[config.mk]
export PLATFORM = asap7
export DESIGN_NAME = card_shoe
export DESIGN_NICKNAME = d
export VERILOG_FILES = /design/src/rtl/card_shoe.sv
export SDC_FILE = /design/constraint.sdc
export NUM_CORES = 1
export LEC_CHECK = 0
export BUFFER_PORTS_ARGS = -buffer_cell BUFx2_ASAP7_75t_R
export CAP_MARGIN = 20
export CORE_MARGIN = 2.5
export CORE_UTILIZATION = 64
export CORNER = TC
export CTS_BUF_LIST = BUFx4_ASAP7_75t_R BUFx8_ASAP7_75t_R
export CTS_CLUSTER_SIZE = 16
export DETAILED_ROUTE_END_ITERATION = 8
export PLACE_DENSITY = 0.89
export SLEW_MARGIN = 20
export SYNTH_ARGS = -nofsm -noshare
export SYNTH_HDL_FRONTEND = slang
export SYNTH_SLANG_ARGS = --single-unit
[constraint.sdc]
# times in ps, capacitances in fF
create_clock -name clk -period 570 [get_ports clk]
set_clock_uncertainty 15 [all_clocks]
set_input_delay 171 -clock clk [delete_from_list [all_inputs] [get_ports clk]]
set_output_delay 171 -clock clk [all_outputs]
set_load 0.5 [all_outputs]
[src/rtl/card_shoe.sv]
// ---------------------------------------------------------------------------
// card_shoe -- multi-deck card shoe with in-hardware Fisher-Yates shuffle.
//
// The shoe holds NUM_DECKS x 52 cards. After reset (or a shuffle request)
// the shoe is filled in deck order and then shuffled using an LFSR. Once
// ready, cards are dealt one per request with a one-cycle latency.
//
// Each entry is stored as {suit[1:0], rank0[3:0]} with rank0 = 0..12.
//
// Optional build macro:
//   CARD_SHOE_BYPASS_SHUFFLE_EN - skip the shuffle; cards deal in fill order.
//
// Parameters:
//   NUM_DECKS - decks in the shoe, 1..8
//   LFSR_W    - LFSR width, 6..20 and >= $clog2(52*NUM_DECKS)
//   SEED      - LFSR reset value, non-zero
//   CUT_POS   - dealt-card count at which cut_reached asserts
//
// Ports:
//   clk          in   system clock
//   rst_n        in   asynchronous active-low reset
//   shuffle_req  in   refill and reshuffle (honoured only while ready)
//   deal_req     in   request one card (honoured only while ready)
//   deal_valid   out  one-cycle pulse, card outputs updated
//   deal_err     out  one-cycle pulse, deal requested from an empty shoe
//   card_rank    out  1..13 (1 = ace, 11 = J, 12 = Q, 13 = K)
//   card_suit    out  0 = clubs, 1 = diamonds, 2 = hearts, 3 = spades
//   card_value   out  blackjack points 1..10
//   cards_left   out  undealt cards
//   cut_reached  out  dealt count has reached CUT_POS
//   ready        out  shoe shuffled and accepting requests
// ---------------------------------------------------------------------------
module card_shoe #(
    parameter int                NUM_DECKS = 1,
    parameter int                LFSR_W    = 16,
    parameter logic [LFSR_W-1:0] SEED      = LFSR_W'(16'hACE1),
    parameter int                CUT_POS   = (52 * NUM_DECKS * 3) / 4,
    localparam int               SHOE_SIZE = 52 * NUM_DECKS,
    localparam int               IDX_W     = $clog2(SHOE_SIZE)
) (
    input  logic           clk,
    input  logic           rst_n,
    input  logic           shuffle_req,
    input  logic           deal_req,
    output logic           deal_valid,
    output logic           deal_err,
    output logic [3:0]     card_rank,
    output logic [1:0]     card_suit,
    output logic [3:0]     card_value,
    output logic [IDX_W:0] cards_left,
    output logic           cut_reached,
    output logic           ready
);

    typedef enum logic [1:0] {
        ST_FILL    = 2'd0,
        ST_SHUFFLE = 2'd1,
        ST_READY   = 2'd2
    } state_e;

    // Maximal-length feedback masks (bit n-1 set for tap n).
    function automatic logic [31:0] lfsr_taps(input int w);
        case (w)
            6:       lfsr_taps = 32'h0000_0030;
            7:       lfsr_taps = 32'h0000_0060;
            8:       lfsr_taps = 32'h0000_00B8;
            9:       lfsr_taps = 32'h0000_0110;
            10:      lfsr_taps = 32'h0000_0240;
            11:      lfsr_taps = 32'h0000_0500;
            12:      lfsr_taps = 32'h0000_0829;
            13:      lfsr_taps = 32'h0000_100D;
            14:      lfsr_taps = 32'h0000_2015;
            15:      lfsr_taps = 32'h0000_6000;
            17:      lfsr_taps = 32'h0001_2000;
            18:      lfsr_taps = 32'h0002_0400;
            19:      lfsr_taps = 32'h0004_0023;
            20:      lfsr_taps = 32'h0009_0000;
            default: lfsr_taps = 32'h0000_D008;
        endcase
    endfunction

    localparam logic [31:0]       TAPS_ALL = lfsr_taps(LFSR_W);
    localparam logic [LFSR_W-1:0] TAPS     = TAPS_ALL[LFSR_W-1:0];
    localparam logic [IDX_W-1:0]  LAST_IDX = IDX_W'(SHOE_SIZE - 1);
    localparam logic [IDX_W-1:0]  IDX_ONE  = IDX_W'(1);
    localparam logic [IDX_W:0]    SHOE_CNT = (IDX_W + 1)'(SHOE_SIZE);
    localparam logic [IDX_W:0]    CUT_CNT  = (IDX_W + 1)'(CUT_POS);
    localparam logic [IDX_W:0]    CNT_ONE  = (IDX_W + 1)'(1);

    logic [5:0] shoe_mem [SHOE_SIZE];

    state_e            state_q,      state_d;
    logic [LFSR_W-1:0] lfsr_q,       lfsr_d;
    logic [IDX_W-1:0]  fill_idx_q,   fill_idx_d;
    logic [3:0]        fill_rank_q,  fill_rank_d;
    logic [1:0]        fill_suit_q,  fill_suit_d;
    logic [IDX_W-1:0]  shuf_i_q,     shuf_i_d;
    logic [IDX_W-1:0]  deal_ptr_q,   deal_ptr_d;
    logic [IDX_W:0]    cards_left_q, cards_left_d;
    logic              cut_q,        cut_d;
    logic              valid_q,      valid_d;
    logic              err_q,        err_d;
    logic [3:0]        rank_q,       rank_d;
    logic [1:0]        suit_q,       suit_d;
    logic [3:0]        value_q,      value_d;

    logic             fill_we;
    logic             swap_en;
    logic [IDX_W-1:0] swap_j;
    logic [5:0]       deal_entry;
    logic [IDX_W:0]   dealt_after;

    assign swap_j      = lfsr_q[IDX_W-1:0];
    assign deal_entry  = shoe_mem[deal_ptr_q];
    assign dealt_after = SHOE_CNT - cards_left_q + CNT_ONE;

    // NOTE: every variable driven here gets a default first, so no path can
    // leave one unassigned and infer a latch.
    always_comb begin
        state_d      = state_q;
        lfsr_d       = {lfsr_q[LFSR_W-2:0], ^(lfsr_q & TAPS)};
        fill_idx_d   = fill_idx_q;
        fill_rank_d  = fill_rank_q;
        fill_suit_d  = fill_suit_q;
        shuf_i_d     = shuf_i_q;
        deal_ptr_d   = deal_ptr_q;
        cards_left_d = cards_left_q;
        cut_d        = cut_q;
        valid_d      = 1'b0;
        err_d        = 1'b0;
        rank_d       = rank_q;
        suit_d       = suit_q;
        value_d      = value_q;
        fill_we      = 1'b0;
        swap_en      = 1'b0;

        case (state_q)
            ST_FILL: begin
                fill_we    = 1'b1;
                fill_idx_d = fill_idx_q + IDX_ONE;
                // Rank counts 0..12, then rolls into the next suit; the
                // 2-bit suit wraps naturally between decks.
                if (fill_rank_q == 4'd12) begin
                    fill_rank_d = 4'd0;
                    fill_suit_d = fill_suit_q + 2'd1;
                end else begin
                    fill_rank_d = fill_rank_q + 4'd1;
                end
                if (fill_idx_q == LAST_IDX) begin
`ifdef CARD_SHOE_BYPASS_SHUFFLE_EN
                    state_d      = ST_READY;
                    deal_ptr_d   = '0;
                    cards_left_d = SHOE_CNT;
                    cut_d        = 1'b0;
`else
                    state_d  = ST_SHUFFLE;
                    shuf_i_d = LAST_IDX;
`endif
                end
            end

            ST_SHUFFLE: begin
                // Rejection sampling: an out-of-range j just waits for the
                // next LFSR value, keeping the permutation unbiased.
                if (swap_j <= shuf_i_q) begin
                    swap_en  = 1'b1;
                    shuf_i_d = shuf_i_q - IDX_ONE;
                    if (shuf_i_q == IDX_ONE) begin
                        state_d      = ST_READY;
                        deal_ptr_d   = '0;
                        cards_left_d = SHOE_CNT;
                        cut_d        = 1'b0;
                    end
                end
            end

            ST_READY: begin
                if (shuffle_req) begin
                    state_d      = ST_FILL;
                    fill_idx_d   = '0;
                    fill_rank_d  = 4'd0;
                    fill_suit_d  = 2'd0;
                    cards_left_d = '0;
                    cut_d        = 1'b0;
                end else if (deal_req) begin
                    if (cards_left_q != '0) begin
                        valid_d      = 1'b1;
                        rank_d       = deal_entry[3:0] + 4'd1;
                        suit_d       = deal_entry[5:4];
                        value_d      = (deal_entry[3:0] <= 4'd9) ? deal_entry[3:0] + 4'd1 : 4'd10;
                        deal_ptr_d   = deal_ptr_q + IDX_ONE;
                        cards_left_d = cards_left_q - CNT_ONE;
                        if (dealt_after >= CUT_CNT) begin
                            cut_d = 1'b1;
                        end
                    end else begin
                        err_d = 1'b1;
                    end
                end
            end

            default: state_d = ST_FILL;
        endcase
    end

    // NOTE: sequential state uses non-blocking assignments so every register
    // samples the pre-edge values, regardless of statement order.
    always_ff @(posedge clk or negedge rst_n) begin
        if (!rst_n) begin
            state_q      <= ST_FILL;
            lfsr_q       <= SEED;
            fill_idx_q   <= '0;
            fill_rank_q  <= 4'd0;
            fill_suit_q  <= 2'd0;
            shuf_i_q     <= '0;
            deal_ptr_q   <= '0;
            cards_left_q <= '0;
            cut_q        <= 1'b0;
            valid_q      <= 1'b0;
            err_q        <= 1'b0;
            rank_q       <= 4'd0;
            suit_q       <= 2'd0;
            value_q      <= 4'd0;
        end else begin
            state_q      <= state_d;
            lfsr_q       <= lfsr_d;
            fill_idx_q   <= fill_idx_d;
            fill_rank_q  <= fill_rank_d;
            fill_suit_q  <= fill_suit_d;
            shuf_i_q     <= shuf_i_d;
            deal_ptr_q   <= deal_ptr_d;
            cards_left_q <= cards_left_d;
            cut_q        <= cut_d;
            valid_q      <= valid_d;
            err_q        <= err_d;
            rank_q       <= rank_d;
            suit_q       <= suit_d;
            value_q      <= value_d;
        end
    end

    // NOTE: the shoe storage is deliberately not reset; FILL rewrites every
    // entry before anything reads it, so a reset would only cost logic.
    always_ff @(posedge clk) begin
        if (fill_we) begin
            shoe_mem[fill_idx_q] <= {fill_suit_q, fill_rank_q};
        end else if (swap_en) begin
            shoe_mem[shuf_i_q] <= shoe_mem[swap_j];
            shoe_mem[swap_j]   <= shoe_mem[shuf_i_q];
        end
    end

    assign deal_valid  = valid_q;
    assign deal_err    = err_q;
    assign card_rank   = rank_q;
    assign card_suit   = suit_q;
    assign card_value  = value_q;
    assign cards_left  = cards_left_q;
    assign cut_reached = cut_q;
    assign ready       = (state_q == ST_READY);

endmodule
==> results.txt <==
status -> complete, no violations
reg2reg setup slack -> 14 ps
Sink Count -> 374
Seq/Total Area, Yosys -> 24.89%
Core ar. -> 707.3 µm²
CTS tree -> built
Worst Setup Start Kind -> register
CP most frequent cell -> OA211x2
Synth async-reset ratio -> 16.58%
Seq cells post-synth -> 374
hold path start -> lfsr_q[8]
Fin Setup TNS -> 0 ps
Power Dens Cells -> 3046 nW/µm²
Root Driver -> BUFx8
vias in the first global route -> 35270
synth cell count leaders -> NAND2x1, OA211x2, BUFx2
# H-tree levels -> 2
Die H -> 31.81 µm
nets -> 3691
Die X-Extent -> 31.81 µm
die area -> 1012 µm²
Initial DRC Count -> 2191
initial core utilization -> 65.04%
Setup WS pre-CTS -> 46.17 ps
post-synthesis cell area -> 460.0 µm²
Crit Path Class -> reg -> reg
Placed Cells -> 3885
vias per cell -> 10.83
via count -> 42930
HPWL after detailed placement -> 10320 µm
postcts setup bufs -> 0
CP endpoint kind -> register
Area Overhead vs Synth -> 0.9129%
area leader, netlist -> DFFHQNx1
setup slack after layout -> 13.54 ps
largest net degree at the start of global routing -> 98
first-pass GRT wire length -> 21840 µm
worst path arrival time -> 627 ps
gpl congestion -> 0.6930
slowest stage delay, CP -> 79 ps
worst-path fanout max -> 61
PortBufs -> 24
router iterations before antenna repair -> 6
Rel. slew slack -> 29.67%
worst setup path startpoint -> shuf_i_q[1]
Leak -> 490.8 nW
CTS clk-pin slew, worst paths -> 16 ps
diode count -> 0
HP Class -> reg -> reg
top cell type's share of synthesized area -> 19.78%
Area contributors post-synth -> DFFHQNx1, OA211x2, NAND2x1
Final Non-Filler Cells -> 3963
count leader, synth -> NAND2x1
grt total ovfl -> 0
final antenna-violating net count -> 0
Worst-Margin Slew -> 225.1 ps
Min Hold Slack -> 28.81 ps
Synth Warn # -> 1
Post-Syn Area per Cell -> 0.1192 µm²
Finish-stage setup viols -> 0
Slew Viols, Final -> 0
final wirelength -> 15660 µm
IO Pins -> 25
RSZ-0062 raised after global routing -> false
Tmin final -> 556.5 ps
max cap viols -> 0
Critical Path RT -> 640 ps
peak supply drop -> 2.361 mV
Mapped Cells -> 3858
worst skew pair latency -> 94 ps
slowest cell on the critical path -> OA211x2
crit share post-route -> 97.63%
CTS buffer count -> 46
Util after Layout -> 65.63%
Most used DFF post-synth -> DFFHQNx1
post-DR wirelength/cell -> 3.952 µm
All-Layer GR Usage -> 17.46%
DRC viols -> 0
cts hold-fix bufs -> 0
cts repair resizes -> 0
Synth cell types -> 48
CTS Buffer Depth -> 3
Cell Chain, Critical Path -> BUFx6f -> OA211x2 -> OR3x1 -> OA211x2 -> OR3x1 -> AO32x1 -> BUFx3 -> OR2x2 -> OA211x2
Rows -> 98
Max Freq -> 1.797 GHz
share of layout cells above drive strength 1 -> 36.27%
reg2reg start -> shuf_i_q[1]
final hold vios -> 0
==> where the power goes <==
| group | switching [mW] | total (mW) | internal, mW |
|---|---|---|---|
| Clock | 0.303 | 0.676 | 0.373 |
| Combinational | 0.00782 | 0.0111 | 0.00284 |
| Sequential | 0.000742 | 0.727 | 0.726 |
==> cell families after synthesis <==
logic type / count (synthesis) / synth area share [%]
xor+xnor: 9 / 0.3138
compound gates: 1028 / 29.33
simple gates: 1760 / 35.59
other cells: 1 / 0.009509
flops: 374 / 24.89
buf+inv: 686 / 9.867
==> metrics by stage <==
| stage | total power [mW] | instance area (µm²) |
|---|---|---|
| after CTS | 1.404 | 464.2 |
| after detailed placement | 0.7600 | 452.5 |
| after global routing | 1.430 | 464.2 |
| after global placement | 0.7599 | 452.5 |
| after floorplan | 0.7554 | 462.7 |
| final | 1.414 | 464.2 |
==> critical path, delay by kind of cell, from the launching register on <==
kind                   cells  cell delay, ps
DFF                        1              77
AOI/OAI and AO/OA          4             212
buffers and inverters      2              89
and+or+nand+nor            3             100
==> state kept, by name (all words and copies together), names as in the netlist, 4 cells and up <==
register	cells
fill_rank_q	4
shoe_mem	312
deal_ptr_q	6
card_rank	4
shuf_i_q	6
lfsr_q	16
cards_left	7
fill_idx_q	6
card_value	4
==> cell usage in the layout, fill, tap and decap left out, types with 62 or more instances in the layout <==
| master | count |
|---|---|
| AND2x2 | 268 |
| AND3x1 | 134 |
| AND4x1 | 81 |
| AND5x1 | 94 |
| AO21x1 | 151 |
| AOI221x1 | 125 |
| BUFx3 | 93 |
| DFFASRHQNx1 | 62 |
| DFFHQNx1 | 312 |
| INVx1 | 230 |
| NAND2x1 | 465 |
| OA211x2 | 462 |
| OR2x2 | 197 |
| OR3x1 | 267 |
| OR5x1 | 172 |
| TIEHIx1 | 62 |
==> metal layers <==
layer  part of all wire, %  GRT usage [%]  wire length [µm]
M2                      24          35.38              3785
M4                      24          10.80              3725
M6                     1.3         0.9980               204
M7                    0.11         0.1433                18
M3                      44          32.71              6843
M5                     6.9          6.588              1085
==> area by class of cell <==
type | count | area [µm²]
Timing Repair Buffer | 165 | 17.23
Inverter | 241 | 10.80
Clock buffer | 70 | 11.08
Multi-Input combinational cell | 2797 | 300.1
Clock inverter | 8 | 0.5686
Tie cell | 62 | 2.712
Sequential cell | 374 | 114.5
Fill cell | 3477 | 243.1
Tap cell | 246 | 7.173
==> worst paths after layout <==
path,end,cells after the start
setup / recovery,shoe_mem[28][2],9
max in group asynchronous,lfsr_q[7],1
hold reg to reg,lfsr_q[9],1
hold / removal,lfsr_q[9],1
setup reg to reg,shoe_mem[28][2],9
min in group asynchronous,card_value[2],1
(Power assumes the default switching activity.)
